[config.mk]
export PLATFORM = asap7
export DESIGN_NAME = guess_sweep_sched
export DESIGN_NICKNAME = d
export VERILOG_FILES = /design/src/rtl/guess_sweep_sched.sv
export SDC_FILE = /design/constraint.sdc
export NUM_CORES = 1
export LEC_CHECK = 0
export ABC_AREA = 1
export BUFFER_PORTS_ARGS = -buffer_cell BUFx2_ASAP7_75t_R
export CAP_MARGIN = 30
export CORE_MARGIN = 1.2
export CORE_UTILIZATION = 60
export CORNER = BC
export CTS_CLUSTER_DIAMETER = 30
export DETAILED_ROUTE_END_ITERATION = 6
export GPL_ROUTABILITY_DRIVEN = 1
export PLACE_DENSITY = 0.83
export SLEW_MARGIN = 10
export SYNTH_ARGS = -nofsm -noshare
export SYNTH_HDL_FRONTEND = slang
export SYNTH_SLANG_ARGS = --single-unit
[constraint.sdc]
# times in ps, capacitances in fF
create_clock -name CLK_50 -period 410 [get_ports CLK_50]
set_input_delay 20.5 -clock CLK_50 [delete_from_list [all_inputs] [get_ports CLK_50]]
set_output_delay 20.5 -clock CLK_50 [all_outputs]
set_load 2 [all_outputs]
[src/rtl/guess_sweep_sched.sv]
// Sweep controller for the CM-bus guessing protocol: issues one candidate
// byte per frame, times the MCU reply, retries on timeout and keeps the
// slowest-answered guess as the timing leak.
module guess_sweep_sched #(
  parameter logic [7:0] GUESS_FIRST = 8'h06,
  parameter logic [7:0] GUESS_LAST  = 8'hFF,
  parameter int         LAT_W       = 24,
  parameter int         TIMEOUT_CYC = 5_000_000,
  parameter int         MAX_RETRY   = 2
) (
  input  logic             CLK_50,
  input  logic             SW,
  input  logic             start,
  output logic             tx_req,
  output logic [7:0]       tx_byte,
  input  logic             tx_ack,
  input  logic             rx_valid,
  input  logic             rx_yes,
  output logic             busy,
  output logic             done,
  output logic             found,
  output logic [7:0]       found_byte,
  output logic [7:0]       best_byte,
  output logic [LAT_W-1:0] best_lat,
  output logic [LAT_W-1:0] cur_lat,
  output logic             timeout_err
);

  localparam int RW = (MAX_RETRY < 1) ? 1 : $clog2(MAX_RETRY + 1);

  typedef enum logic [2:0] {IDLE, ISSUE, WAIT_ACK, MEASURE, EVAL, FINISH} state_t;

  state_t           state_q, state_d;
  logic [7:0]       tx_byte_q, tx_byte_d;
  logic [7:0]       found_byte_q, found_byte_d;
  logic [7:0]       best_byte_q, best_byte_d;
  logic [LAT_W-1:0] cnt_q, cnt_d;
  logic [LAT_W-1:0] cur_lat_q, cur_lat_d;
  logic [LAT_W-1:0] best_lat_q, best_lat_d;
  logic [RW-1:0]    retry_q, retry_d;
  logic             found_q, found_d;
  logic             terr_q, terr_d;
  logic             busy_q, busy_d;
  logic             yes_q, yes_d;
  logic             skip_q, skip_d;
  logic [LAT_W-1:0] cnt_inc;

  // State and datapath registers with synchronous reset
  always_ff @(posedge CLK_50) begin
    if (SW) begin
      state_q      <= IDLE;
      tx_byte_q    <= GUESS_FIRST;
      found_byte_q <= GUESS_FIRST;
      best_byte_q  <= GUESS_FIRST;
      cnt_q        <= '0;
      cur_lat_q    <= '0;
      best_lat_q   <= '0;
      retry_q      <= '0;
      found_q      <= 1'b0;
      terr_q       <= 1'b0;
      busy_q       <= 1'b0;
      yes_q        <= 1'b0;
      skip_q       <= 1'b0;
    end else begin
      state_q      <= state_d;
      tx_byte_q    <= tx_byte_d;
      found_byte_q <= found_byte_d;
      best_byte_q  <= best_byte_d;
      cnt_q        <= cnt_d;
      cur_lat_q    <= cur_lat_d;
      best_lat_q   <= best_lat_d;
      retry_q      <= retry_d;
      found_q      <= found_d;
      terr_q       <= terr_d;
      busy_q       <= busy_d;
      yes_q        <= yes_d;
      skip_q       <= skip_d;
    end
  end

  // Next-state and datapath update logic
  always_comb begin
    state_d      = state_q;
    tx_byte_d    = tx_byte_q;
    found_byte_d = found_byte_q;
    best_byte_d  = best_byte_q;
    cnt_d        = cnt_q;
    cur_lat_d    = cur_lat_q;
    best_lat_d   = best_lat_q;
    retry_d      = retry_q;
    found_d      = found_q;
    terr_d       = terr_q;
    busy_d       = busy_q;
    yes_d        = yes_q;
    skip_d       = skip_q;
    // cnt_q+1 is the latency as of the current edge, so a reply sampled k
    // edges after tx_ack reads as k
    cnt_inc      = (cnt_q == '1) ? cnt_q : cnt_q + 1'b1;

    case (state_q)
      IDLE: begin
        if (start) begin
          state_d     = ISSUE;
          tx_byte_d   = GUESS_FIRST;
          best_lat_d  = '0;
          best_byte_d = GUESS_FIRST;
          found_d     = 1'b0;
          terr_d      = 1'b0;
          retry_d     = '0;
          busy_d      = 1'b1;
          skip_d      = 1'b0;
        end
      end
      ISSUE: state_d = WAIT_ACK;
      WAIT_ACK: begin
        if (tx_ack) begin
          cnt_d   = '0;
          state_d = MEASURE;
        end
      end
      MEASURE: begin
        cnt_d = cnt_inc;
        if (rx_valid) begin
          cur_lat_d = cnt_inc;
          yes_d     = rx_yes;
          skip_d    = 1'b0;
          state_d   = EVAL;
        end else if (cnt_inc >= LAT_W'(TIMEOUT_CYC)) begin
          if (retry_q < RW'(MAX_RETRY)) begin
            retry_d = retry_q + 1'b1;
            state_d = ISSUE;
          end else begin
            terr_d  = 1'b1;
            retry_d = '0;
            yes_d   = 1'b0;
            skip_d  = 1'b1;
            state_d = EVAL;
          end
        end
      end
      EVAL: begin
        if (!skip_q && (cur_lat_q > best_lat_q)) begin
          best_lat_d  = cur_lat_q;
          best_byte_d = tx_byte_q;
        end
        if (yes_q && !skip_q) begin
          found_d      = 1'b1;
          found_byte_d = tx_byte_q;
          state_d      = FINISH;
        end else if (tx_byte_q == GUESS_LAST) begin
          state_d = FINISH;
        end else begin
          tx_byte_d = tx_byte_q + 1'b1;
          retry_d   = '0;
          state_d   = ISSUE;
        end
      end
      FINISH: begin
        busy_d  = 1'b0;
        state_d = IDLE;
      end
      default: state_d = IDLE;
    endcase
  end

  assign tx_req      = (state_q == WAIT_ACK);
  assign done        = (state_q == FINISH);
  assign tx_byte     = tx_byte_q;
  assign busy        = busy_q;
  assign found       = found_q;
  assign found_byte  = found_byte_q;
  assign best_byte   = best_byte_q;
  assign best_lat    = best_lat_q;
  assign cur_lat     = cur_lat_q;
  assign timeout_err = terr_q;

endmodule

Yosys cells after proc, flatten, opt, wreduce, memory -nomap -nowiden
Index checks and enable logic that the tools add are counted.
{"block": "totals", "inputBits": 6, "wordCells": 101, "reg_bits": 106, "output_inout_bits": 77}
{"block": "classes", "add_sub_neg": 3, "order_cmp": 3, "mux": 41, "n_eq_ne": 19, "n_reduce_logical": 22}
{"cell": "$mux W24", "n": 4}
{"cell": "$pmux W24 S2", "n": 2}
{"cell": "$mux W8", "n": 4}
{"cell": "$pmux W8 S2", "n": 2}
{"cell": "$add A24 B1 Y24 const B", "n": 1}
{"cell": "$eq A24 B24 Y1 const B", "n": 1}
{"cell": "$ge A24 B23 Y1 const B", "n": 1}
{"cell": "$gt A24 B24 Y1", "n": 1}
{"cell": "$mux W3", "n": 7}
{"cell": "$ne A2 B2 Y1 const B", "n": 9}
{"cell": "$pmux W3 S5", "n": 1}
{"cell": "$mux W2", "n": 6}
{"cell": "$reduce_and A3 Y1", "n": 4}
{"cell": "$mux W1", "n": 10}
{"cell": "$reduce_bool A2 Y1", "n": 5}
{"cell": "$add A8 B1 Y8 const B", "n": 1}
{"cell": "$eq A8 B8 Y1 const B", "n": 1}
{"cell": "$pmux W1 S2", "n": 4}
{"cell": "$reduce_and A2 Y1", "n": 4}
{"cell": "$reduce_and A4 Y1", "n": 2}
{"cell": "$eq A3 B2 Y1 const B", "n": 2}
{"cell": "$eq A3 B3 Y1 const B", "n": 2}
{"cell": "$ne A3 B3 Y1 const B", "n": 2}
{"cell": "$pmux W2 S3", "n": 1}
{"cell": "other kinds (10)", "n": 11}

Logic depth before layout (Yosys ltp)
Gate-level depths: netlist of the first run.
{"block": "depth", "word_depth": 6, "mapped_depth": 17, "mapped_depth_nobuf": 16}

Worst setup path after synthesis of the first run
OpenSTA, ideal clock, no wires.
{"block": "synth_path", "kind": "reg2reg", "from": "register cnt_q[4]", "to": "register state_q[2]", "setup_time_ps": 15.4, "stages_incl_launch_ff": 15, "arrival_time_ps": 280.6, "slack_ps": 114.0, "synth_period_minus_slack_ps": 296.0, "required_time_ps": 394.6, "n_path_buf": 1, "cell_sequence": "DFFHQNx1 NOR2x2 NAND2x1 NOR2x2 NAND2x2 NOR2x2 BUFx6f AOI21x1 NAND2x1 NOR2x1 NAND2x1 AOI21x1 NOR3x2 AOI21x1 AND4x2"}
{"block": "synth_via", "elab_chain_len": 5, "word_cells_on_any_way": 6, "classes_between": "1 x add/sub; 1 x order compare; 2 x eq/ne; 1 x mux; 1 x reduce/logical"}
{"item": "start: declaration", "line": "37", "source": "logic [LAT_W-1:0] cnt_q, cnt_d;"}
{"item": "start signal: assignment", "line": "69", "source": "cnt_q <= cnt_d;"}
{"item": "$add A24 B1 Y24 / $eq A24 B24 Y1 (equally long branches)", "line": "98", "source": "cnt_inc = (cnt_q == '1) ? cnt_q : cnt_q + 1'b1;"}
{"item": "$mux W24 (*)", "line": "98"}
{"item": "$ge A24 B23 Y1 (*)", "line": "128", "source": "end else if (cnt_inc >= LAT_W'(TIMEOUT_CYC)) begin"}
{"item": "$ne A3 B3 Y1 (no source line) (*)"}
{"item": "$reduce_and A3 Y1 (no source line) (*)"}
{"item": "end signal: assignment", "line": "65", "source": "state_q <= state_d;"}
{"item": "end: declaration", "line": "33", "source": "state_t state_q, state_d;"}
Every way passes the cells marked *; elsewhere a longest branch is shown, timed or not.
A chain may end at the register's enable or synchronous reset.

Worst setup path in the final report of the first run
{"block": "layout_path", "from": "register cnt_q[4]", "to": "register retry_q[1]"}
{"block": "layout_via", "elab_chain_len": 5, "word_cells_on_any_way": 6, "classes_between": "1 x add/sub; 1 x order compare; 2 x eq/ne; 1 x mux; 1 x reduce/logical"}
{"item": "$add A24 B1 Y24 / $eq A24 B24 Y1 (equally long branches)", "line": "98"}
{"item": "$mux W24 (*)", "line": "98"}
{"item": "$ge A24 B23 Y1 (*)", "line": "128"}
{"item": "$ne A2 B2 Y1 (no source line) (*)"}
{"item": "$reduce_and A6 Y1 (no source line) (*)"}
{"item": "end signal: assignment", "line": "72", "source": "retry_q <= retry_d;"}
{"item": "end: declaration", "line": "40", "source": "logic [RW-1:0] retry_q, retry_d;"}
Marked as above.

==> impl_metrics.toml, run 1 <==
[status]
status = "completed"

[die]
io_pins = 83
row_count = 46
die_w_um = 15.1
initial_utilization = 0.618
fp.dieH_um = 15.1
die_area_um2 = 228
core_area_um2 = 157

[yosys]
syn-cell-area_um2 = 97.0
ys.warnings.count = 1
synth_area_per_cell_um2 = 0.118
synth-seq-cells = 106
yosysTopAreaCell = "DFFHQNx1"
synth_ff_type = "DFFHQNx1"
synth_area_leaders = "DFFHQNx1 (32%), NAND2x1 (8.7%), AOI21x1 (7.7%), NOR2x1 (6.0%), INVx1 (5.8%)"
yosysSeqAreaShare = 0.319
synthTopCellsByCount = "INVx1 (129), DFFHQNx1 (106), NAND2x1 (96), NOR2x1 (67), AOI21x1 (64)"
synth_nets = 825
yosysMostFrequentCell = "INVx1"
synth.distinct_cells = 39
syn_inst = 819
yosysTopAreaCellShare = 0.319
synthArstFlopShare = 0

[timing]
fin_worst_skew_ps = 4.06
final.setup.tns_ps = 0
hold_viol = 0
timing.slew.headroom = 0.548
max_freq_mhz = 3060
rsz0062_at_grt = "false"
finalSetupViolCount = 0
worstMarginPinSlew_ps = 145
fin_crit_sh = 0.798
min_period_ps = 327
slew_violations = 0

[drt]
routed_wl_um = 1970
vias = 7171
dr.pass1.iters = 4
first_iter_violations = 150
post-route-drc-count = 0
wl_per_cell_um = 2.01
antenna_left = 0
via_per_inst = 7.30

[power]
ir_drop_v = 0.00343
clkPwrFrac = 0.350
internal_power_uw = 604
switchingPower_uw = 244
seqPwrFrac = 0.477
combPwrFrac = 0.173
swShare = 0.288
p_per_area_nw_per_um2 = 7960
leakagePower_uw = 0.0720

[clock_network]
cts_setup_buffers = 0
hold_buffers = 3
cts_tree = "built"
cts_resized = 0
clock_sinks = 106
cts_root_buffer = "BUFx4"
cts_buffers = 9
clock_path_buffers = 2
htree_levels = 3
cts.clk_slew.worst_paths_ps = 23
clkLatencyLatePin_ps = 51

[min_path]
hold_path_class = "in -> reg"
hold_start = "rx_valid"

[placement]
post-dp-hpwl_um = 1490
gp_congestion = 0.588
portBuffers = 82

[worst_setup_path]
worstSetupPathType = "reg -> reg"
start_kind = "register"
path_common_cell = "NOR2x2"
setup.worst_path.start = "cnt_q[4]$_SDFFE_PP0P_"
cp_max_fo = 12
critPathSlowestCell = "DFFHQNx1"
cp-end-kind = "register"
path_cells = "NOR2x2, NAND2x1, NOR2x2, NAND2x2, NOR2x2, AOI21x1, NOR3x1, NAND2x1, AOI21x1, NOR3x2, NOR2x2, AO21x1, AOI21x1"
r2r-start = "cnt_q[4]$_SDFFE_PP0P_"
slowest_delay_ps = 59
arrival_ps = 366
critPathRequiredTime_ps = 449

[final_layout]
synthToLayoutAreaGrowth_pct = 9.95
diodes = 0
post-route-util = 0.680
drive_gt1_frac = 0.278
final_nets = 891

[global_routing]
grt_max_degree = 51
grt_pass1_vias = 6499
grt.total_usage = 0.106
grt_overflow_total = 0
grt_pass1_wl_um = 3170

[run]
maxCapViolations = 0
cell usage in the layout, fill, tap and decap left out, types with 7 or more instances in the layout:
cell,instances
INVx1,129
DFFHQNx1,106
NAND2x1,96
BUFx2,87
NOR2x1,67
AOI21x1,64
AND3x1,53
OA21x2,50
AND2x2,38
AO21x1,36
NAND3x1,35
OAI21x1,17
AO32x1,12
OAI22x1,10
XNOR2x2,9
BUFx4,9
MAJx2,7
XOR2x2,7
power groups by stage:
stage	Clock, uW	Sequential, uW	Combinational [uW]
after floorplan	0	420	130
after global placement	0	421	141
after detailed placement	0	421	144
after CTS	298	405	145
after global routing	309	406	152
final	297	405	147
cell families after synthesis:
| logic type | after synthesis | synth area share |
|---|---|---|
| compound gates | 202 | 0.231 |
| simple gates | 316 | 0.322 |
| xor+xnor | 16 | 0.0265 |
| flops | 106 | 0.319 |
| buf+inv | 172 | 0.0920 |
| fa+ha+maj | 7 | 0.00947 |
cell type report:
class                           count  area [um2]
Multi-Input combinational cell    541        57.2
Fill cell                         788        50.3
Sequential cell                   106        30.9
Timing Repair Buffer               95        7.52
Inverter                          132        5.82
Tap cell                           92        2.68
Clock buffer                       14        2.33
Clock inverter                      2       0.219
per-stage QoR:
step	total power, uW	instance area, um2	std cells	worst slack, ps	hold WS [ps]
floorplan	550	97.0	819	114	32.1
global placement	562	103	959	98.2	36.0
detailed placement	565	104	961	91.5	36.6
CTS	848	106	980	88.0	4.12
global route	867	107	982	71.6	3.94
finish	849	107	982	82.7	5.64
state kept, by name, indices dropped and copies added, names as in the netlist, 2 cells and up:
signal      count
tx_byte         8
state_q         3
retry_q         2
best_lat       24
cnt_q          24
found_byte      8
cur_lat        24
best_byte       8
path summary, 6_finish.rpt:
check	endpoint	slack [ps]	depth (start not counted)
setup / recovery	retry_q[1]$_SDFFE_PP0P_	83	13
hold / removal	skip_q$_SDFFE_PP0P_	6	5
setup reg to reg	retry_q[1]$_SDFFE_PP0P_	83	13
hold reg to reg	tx_byte[3]$_SDFFE_PP0P_	37	1
worst max-delay path: cells and delay by family, from the launching register on:
kind / cells / cell delay [ps]
DFF: 1 / 59
AOI/OAI and AO/OA: 4 / 80
and+or+nand+nor: 9 / 171
metal layers:
| layer | vias up | GRT usage | wire (um) |
|---|---|---|---|
| M4 | 64 | 0.0276 | 225 |
| M6 | 0 | 0 | 0 |
| M1 | 2795 | - | - |
| M2 | 3859 | 0.249 | 729 |
| M3 | 453 | 0.216 | 973 |
| M7 | - | 0 | 0 |
| M5 | 0 | 0.0180 | 44 |
(Power assumes the default switching activity.)
==> inputs of run 2 (changes only) <==
--- a/config.mk
+++ b/config.mk
@@ -9,12 +9,12 @@
 export BUFFER_PORTS_ARGS = -buffer_cell BUFx2_ASAP7_75t_R
 export CAP_MARGIN = 30
 export CORE_MARGIN = 1.2
-export CORE_UTILIZATION = 60
+export CORE_UTILIZATION = 54
 export CORNER = BC
 export CTS_CLUSTER_DIAMETER = 30
 export DETAILED_ROUTE_END_ITERATION = 6
 export GPL_ROUTABILITY_DRIVEN = 1
-export PLACE_DENSITY = 0.83
+export PLACE_DENSITY = 0.79
 export SLEW_MARGIN = 10
 export SYNTH_ARGS = -nofsm -noshare
 export SYNTH_HDL_FRONTEND = slang
==> constraint.sdc (replaced) <==
# times in ps, capacitances in fF
create_clock -name CLK_50 -period 283 [get_ports CLK_50]
set_input_delay 14.15 -clock CLK_50 [delete_from_list [all_inputs] [get_ports CLK_50]]
set_output_delay 14.15 -clock CLK_50 [all_outputs]
set_load 2 [all_outputs]
==> impl_metrics.toml, run 2 (synthesis results as in run 1) <==
[final_layout]
synthToLayoutAreaGrowth_pct = 17.0
diodes = 0
drive_gt1_frac = 0.344
layout_common_cells = "INVx1 (128), DFFHQNx1 (105), NAND2x1 (93)"
final_cell_area_um2 = 114
layout_commonest_cell = "INVx1"
post-route-util = 0.643
final_nets = 967

[timing]
fin_crit_sh = 1.01
rsz0062_at_grt = "true"
slew_violations = 0
final.setup.tns_ps = -2.36
min_period_ps = 285
finalSetupViolCount = 1
hold_viol = 0
hold_slack_ps = 3.49
worstMarginPinSlew_ps = 160
fin_ws_ps = -2.36
fin_worst_skew_ps = 3.83
max_freq_mhz = 3500
timing.slew.headroom = 0.501

[drt]
m4_length_um = 224
first_iter_violations = 121
wl_per_cell_um = 1.89
post-route-drc-count = 0
m2Wirelength_um = 766
vias = 7369
routed_wl_um = 2010
dr.pass1.iters = 4
via_per_inst = 6.93
m3_length_um = 948
antenna_left = 0

[worst_setup_path]
slowest_delay_ps = 48
rr_worst_depth = 15
path_delay_family = "simple AND/OR/NAND/NOR gates"
arrival_ps = 324
cp_max_fo = 6
critPathSlowestCell = "DFFHQNx1"
path_cells = "NOR2x2, NAND2x2, NOR2x2, BUFx6f, NAND3x2, OAI21x1, NOR2x1, AND2x2, AOI21x1, AOI21x1, NOR3x2, NOR2x2, BUFx3, NAND3x1, AOI21x1"
path_buf_inv = 2
critPathRequiredTime_ps = 321
cp.depth = 15
worstSetupPathType = "reg -> reg"
cp-end-kind = "register"
start_kind = "register"

[power]
p_per_area_nw_per_um2 = 10400
p_total_uw = 1180
leakagePower_uw = 0.0819
ir_drop_v = 0.00330

[die]
initial_utilization = 0.550
core_area_um2 = 176
die_w_um = 15.8
row_count = 49
die_area_um2 = 250
fp.dieH_um = 15.8
io_pins = 83

[global_routing]
grt.total_usage = 0.0978
grt_overflow_total = 0
grt_max_degree = 51
grt_pass1_vias = 6595
grt_pass1_wl_um = 3180

[clock_network]
htree_levels = 3
cts_buffers = 9
clock_path_buffers = 2
cts.clk_slew.worst_paths_ps = 24
cts_tree = "built"
clkLatencyLatePin_ps = 51
cts_root_buffer = "BUFx4"
clock_sinks = 106

[placement]
gp_congestion = 0.579
portBuffers = 82
post-dp-hpwl_um = 1530
place_area_um2 = 109

[run]
maxCapViolations = 0

[min_path]
hold_path_class = "in -> reg"
worstHoldPathCells = 4

[status]
violations = "setup timing"
status = "complete, but fails checks"
-- run 2: power breakdown --
group          internal (uW)  total, uW  switching (uW)
Combinational           77.0        221             144
Sequential               577        587            9.93
Clock                    165        368             203
Total                    819       1180             356
-- run 2: timing repair --
| item | 4_1_cts | 5_1_grt |
|---|---|---|
| endpoints found under the setup margin | 2 | 18 |
| setup buffers | 7 | 6 |
| resized for setup | 2 | 7 |
| hold endpoints to repair | 5 | 1 |
| cloned | 1 | 0 |
| pin swaps | 7 | 12 |
| hold buffers | 5 | 1 |
-- run 2: final timing paths --
kind,startpoint,endpoint,slack (ps)
worst max register to register,cnt_q[0]$_SDFFE_PP0P_,skip_q$_SDFFE_PP0P_,-2
worst min-delay path,tx_ack,state_q[0]$_SDFFE_PP0P_,3
worst min register to register,tx_byte[3]$_SDFFE_PP0P_,tx_byte[3]$_SDFFE_PP0P_,37
worst max-delay path,cnt_q[0]$_SDFFE_PP0P_,skip_q$_SDFFE_PP0P_,-2
-- run 2: worst register-to-register path: stages (launching register included) --
cell and delay, ps:
DFFHQNx1 48, NOR2x2 16, NAND2x2 16, NOR2x2 14
BUFx6f 17, NAND3x2 19, OAI21x1 19, NOR2x1 11
AND2x2 18, AOI21x1 8, AOI21x1 17, NOR3x2 23
NOR2x2 15, BUFx3 16, NAND3x1 7, AOI21x1 9
-- run 2: stage by stage --
stage	instances	setup WS [ps]
after floorplan	819	-11.0
after global placement	1028	4.39
after detailed placement	1028	0.0637
after CTS	1057	-0.0113
after global routing	1064	-10.1
final	1064	-2.36
-- run 2: layer usage --
metal	track usage	up-vias	part of all wire
M1	-	2947	-
M2	0.228	3920	0.38
M3	0.197	429	0.47
M4	0.0271	71	0.11
M5	0.0226	2	0.031
M6	0	0	0.0020
M7	0	-	0
-- run 2: final cells by class --
cell class / count / area [um2]
Clock buffer: 12 / 1.71
Clock inverter: 4 / 0.539
Fill cell: 904 / 62.9
Inverter: 132 / 5.83
Multi-Input combinational cell: 542 / 57.8
Sequential cell: 106 / 30.9
Tap cell: 98 / 2.86
Timing Repair Buffer: 170 / 13.9
==> inputs of run 3 (changes only) <==
--- a/config.mk
+++ b/config.mk
@@ -5,16 +5,15 @@
 export SDC_FILE = /design/constraint.sdc
 export NUM_CORES = 1
 export LEC_CHECK = 0
-export ABC_AREA = 1
 export BUFFER_PORTS_ARGS = -buffer_cell BUFx2_ASAP7_75t_R
 export CAP_MARGIN = 30
-export CORE_MARGIN = 1.2
-export CORE_UTILIZATION = 54
+export CORE_UTILIZATION = 53
 export CORNER = BC
 export CTS_CLUSTER_DIAMETER = 30
 export DETAILED_ROUTE_END_ITERATION = 6
 export GPL_ROUTABILITY_DRIVEN = 1
-export PLACE_DENSITY = 0.79
+export PLACE_DENSITY = 0.78
+export RECOVER_POWER = 50
 export SLEW_MARGIN = 10
 export SYNTH_ARGS = -nofsm -noshare
 export SYNTH_HDL_FRONTEND = slang
==> impl_metrics.toml, run 3 <==
[timing]
max_freq_mhz = 3300
fin_crit_sh = 1.07
fin_ws_ps = -20.1
hold_slack_ps = 3.60
finalSetupViolCount = 8
slew_violations = 0
rsz0062_at_grt = "true"
hold_viol = 0
fin_worst_skew_ps = 4.37
worstMarginPinSlew_ps = 102
final.setup.tns_ps = -112
min_period_ps = 303
timing.slew.headroom = 0.681

[global_routing]
grt_overflow_total = 0
grt_pass1_vias = 6145
grt_pass1_wl_um = 2940
grt_max_degree = 37
grt.total_usage = 0.107

[yosys]
yosysTopAreaCellShare = 0.367
synth_area_leaders = "DFFHQNx1 (37%), INVx1 (5.0%), OA211x2 (4.6%), NAND2x1 (4.5%), AO32x1 (4.3%)"
synth_compound_area_frac = 0.238
synth_ff_type = "DFFHQNx1"
syn_inst = 663
yosysSeqAreaShare = 0.367
synth-xor-area-share = 0.0590
synth-seq-cells = 106
ys.warnings.count = 1
synthAdderAreaFrac = 0.0156
synth_simple_gate_area_share = 0.232
synth_nets = 669
yosysTopAreaCell = "DFFHQNx1"
yosysMostFrequentCell = "DFFHQNx1"
synth.distinct_cells = 40
synth_comb_area_leader = "compound AO/OA/AOI/OAI gates"
synth_area_per_cell_um2 = 0.127
synthTopCellsByCount = "DFFHQNx1 (106), INVx1 (97), NAND2x1 (43), BUFx2 (35), OA211x2 (33)"
synthArstFlopShare = 0
syn-cell-area_um2 = 84.3

[worst_setup_path]
reg2reg_to = "state_q[2]$_SDFFE_PP0P_"
path_buf_inv = 0
path_cells = "OR5x1, OR4x1, OR5x1, AO32x1, OR4x1, AND3x4, AND3x4, NAND2x2, AND5x2"
cp-end-kind = "register"
start_kind = "register"
r2r-start = "cnt_q[4]$_SDFFE_PP0P_"
ff2ff_setup_slack_ps = -20
slowest_delay_ps = 47
arrival_ps = 346
cp_max_fo = 5
critPathRequiredTime_ps = 326
critPathSlowestCell = "OR5x1"
path_delay_family = "simple AND/OR/NAND/NOR gates"
rr_worst_depth = 9
worstSetupPathType = "reg -> reg"

[placement]
post-dp-hpwl_um = 1430
gp_congestion = 0.565
place_inst = 876
dp_slack_ps = -26.5
portBuffers = 82

[min_path]
whs_endpoint = "skip_q$_SDFFE_PP0P_"
hold_start = "rx_valid"
hold_path_class = "in -> reg"
worstHoldPathCells = 4

[drt]
dr.pass1.iters = 3
wl_per_cell_um = 2.09
m3_length_um = 940
first_iter_violations = 137
post-route-drc-count = 0
m4_length_um = 189
vias = 6753
via_per_inst = 7.50
routed_wl_um = 1880
m2Wirelength_um = 679
antenna_left = 0

[final_layout]
layout_commonest_cell = "DFFHQNx1"
final_nets = 810
synthToLayoutAreaGrowth_pct = 19.1
fillers = 767
instances_no_fill = 900
layout_common_cells = "DFFHQNx1 (105), INVx1 (97), BUFx2 (91)"
diodes = 0
drive_gt1_frac = 0.432

[die]
io_pins = 83
die_area_um2 = 213
fp.dieH_um = 14.6
die_w_um = 14.6
core_area_um2 = 156
initial_utilization = 0.539
row_count = 46

[clock_network]
htree_levels = 3
clock_sinks = 106
clkLatencyLatePin_ps = 51
cts_buffers = 9
cts.clk_slew.worst_paths_ps = 26
clock_path_buffers = 2
cts_tree = "built"
cts_root_buffer = "BUFx4"

[power]
leakagePower_uw = 0.0759
ir_drop_v = 0.00347
p_per_area_nw_per_um2 = 11300

[status]
status = "complete, but fails checks"
violations = "setup timing"

[run]
maxCapViolations = 0
-- run 3: logic make-up after synthesis --
family          after synthesis
xor+xnor                     31
fa+ha+maj                    10
compound gates              170
simple gates                208
flops                       106
buf+inv                     138
-- run 3: repair_timing --
item                       in CTS  in global routing
pin swaps                       3                 13
setup endpoints to repair      31                  9
gates cloned                    1                  0
resized for setup               0                  2
hold buffers                    5                  0
setup buffers                   1                  2
hold endpoints to repair        4                  0
-- run 3: worst max path at each step --
stage                                      from                       to  slack, ps  cells after the start
after CTS                 cnt_q[4]$_SDFFE_PP0P_      skip_q$_SDFFE_PP0P_        -17                      9
after detailed placement  cnt_q[3]$_SDFFE_PP0P_      skip_q$_SDFFE_PP0P_        -26                     10
after global placement    cnt_q[3]$_SDFFE_PP0P_      skip_q$_SDFFE_PP0P_        -21                     10
final                     cnt_q[4]$_SDFFE_PP0P_  state_q[2]$_SDFFE_PP0P_        -20                      9
after global routing      cnt_q[4]$_SDFFE_PP0P_  state_q[2]$_SDFFE_PP0P_        -25                      9
after floorplan           cnt_q[0]$_SDFFE_PP0P_      skip_q$_SDFFE_PP0P_        -30                     12
-- run 3: power by group --
part | internal (uW) | switching, uW
Sequential | 576 | 9.27
Clock | 180 | 199
Combinational | 74.6 | 94.4
Total | 830 | 302
-- run 3: layout make-up --
type	count	area, um2	share of cell area
Multi-Input combinational cell	420	46.3	0.462
Clock buffer	12	1.82	0.0182
Sequential cell	106	30.9	0.308
Timing Repair Buffer	170	13.8	0.138
Tap cell	92	2.68	0.0267
Clock inverter	3	0.510	0.00508
Inverter	97	4.24	0.0423
-- run 3: tightest hold or removal path: cells and delay by family --
family | cells | cell delay [ps]
AOI/OAI and AO/OA | 1 | 16
buffers and inverters | 2 | 23
and+or+nand+nor | 1 | 15
-- run 3: layer usage --
layer,share of wire,global-route usage,vias to the layer above
M1,-,-,2590
M4,0.10,0.0183,76
M6,0,0,0
M2,0.36,0.241,3626
M5,0.036,0.0345,0
M7,0,0,-
M3,0.50,0.222,461
-- run 3: through the flow --
step | utilization | power (uW) | instance area, um2
global placement | 0.623 | 772 | 97.3
detailed placement | 0.623 | 774 | 97.3
finish | 0.642 | 1130 | 100
CTS | 0.641 | 1130 | 100
global route | 0.642 | 1160 | 100
floorplan | - | 746 | 84.6
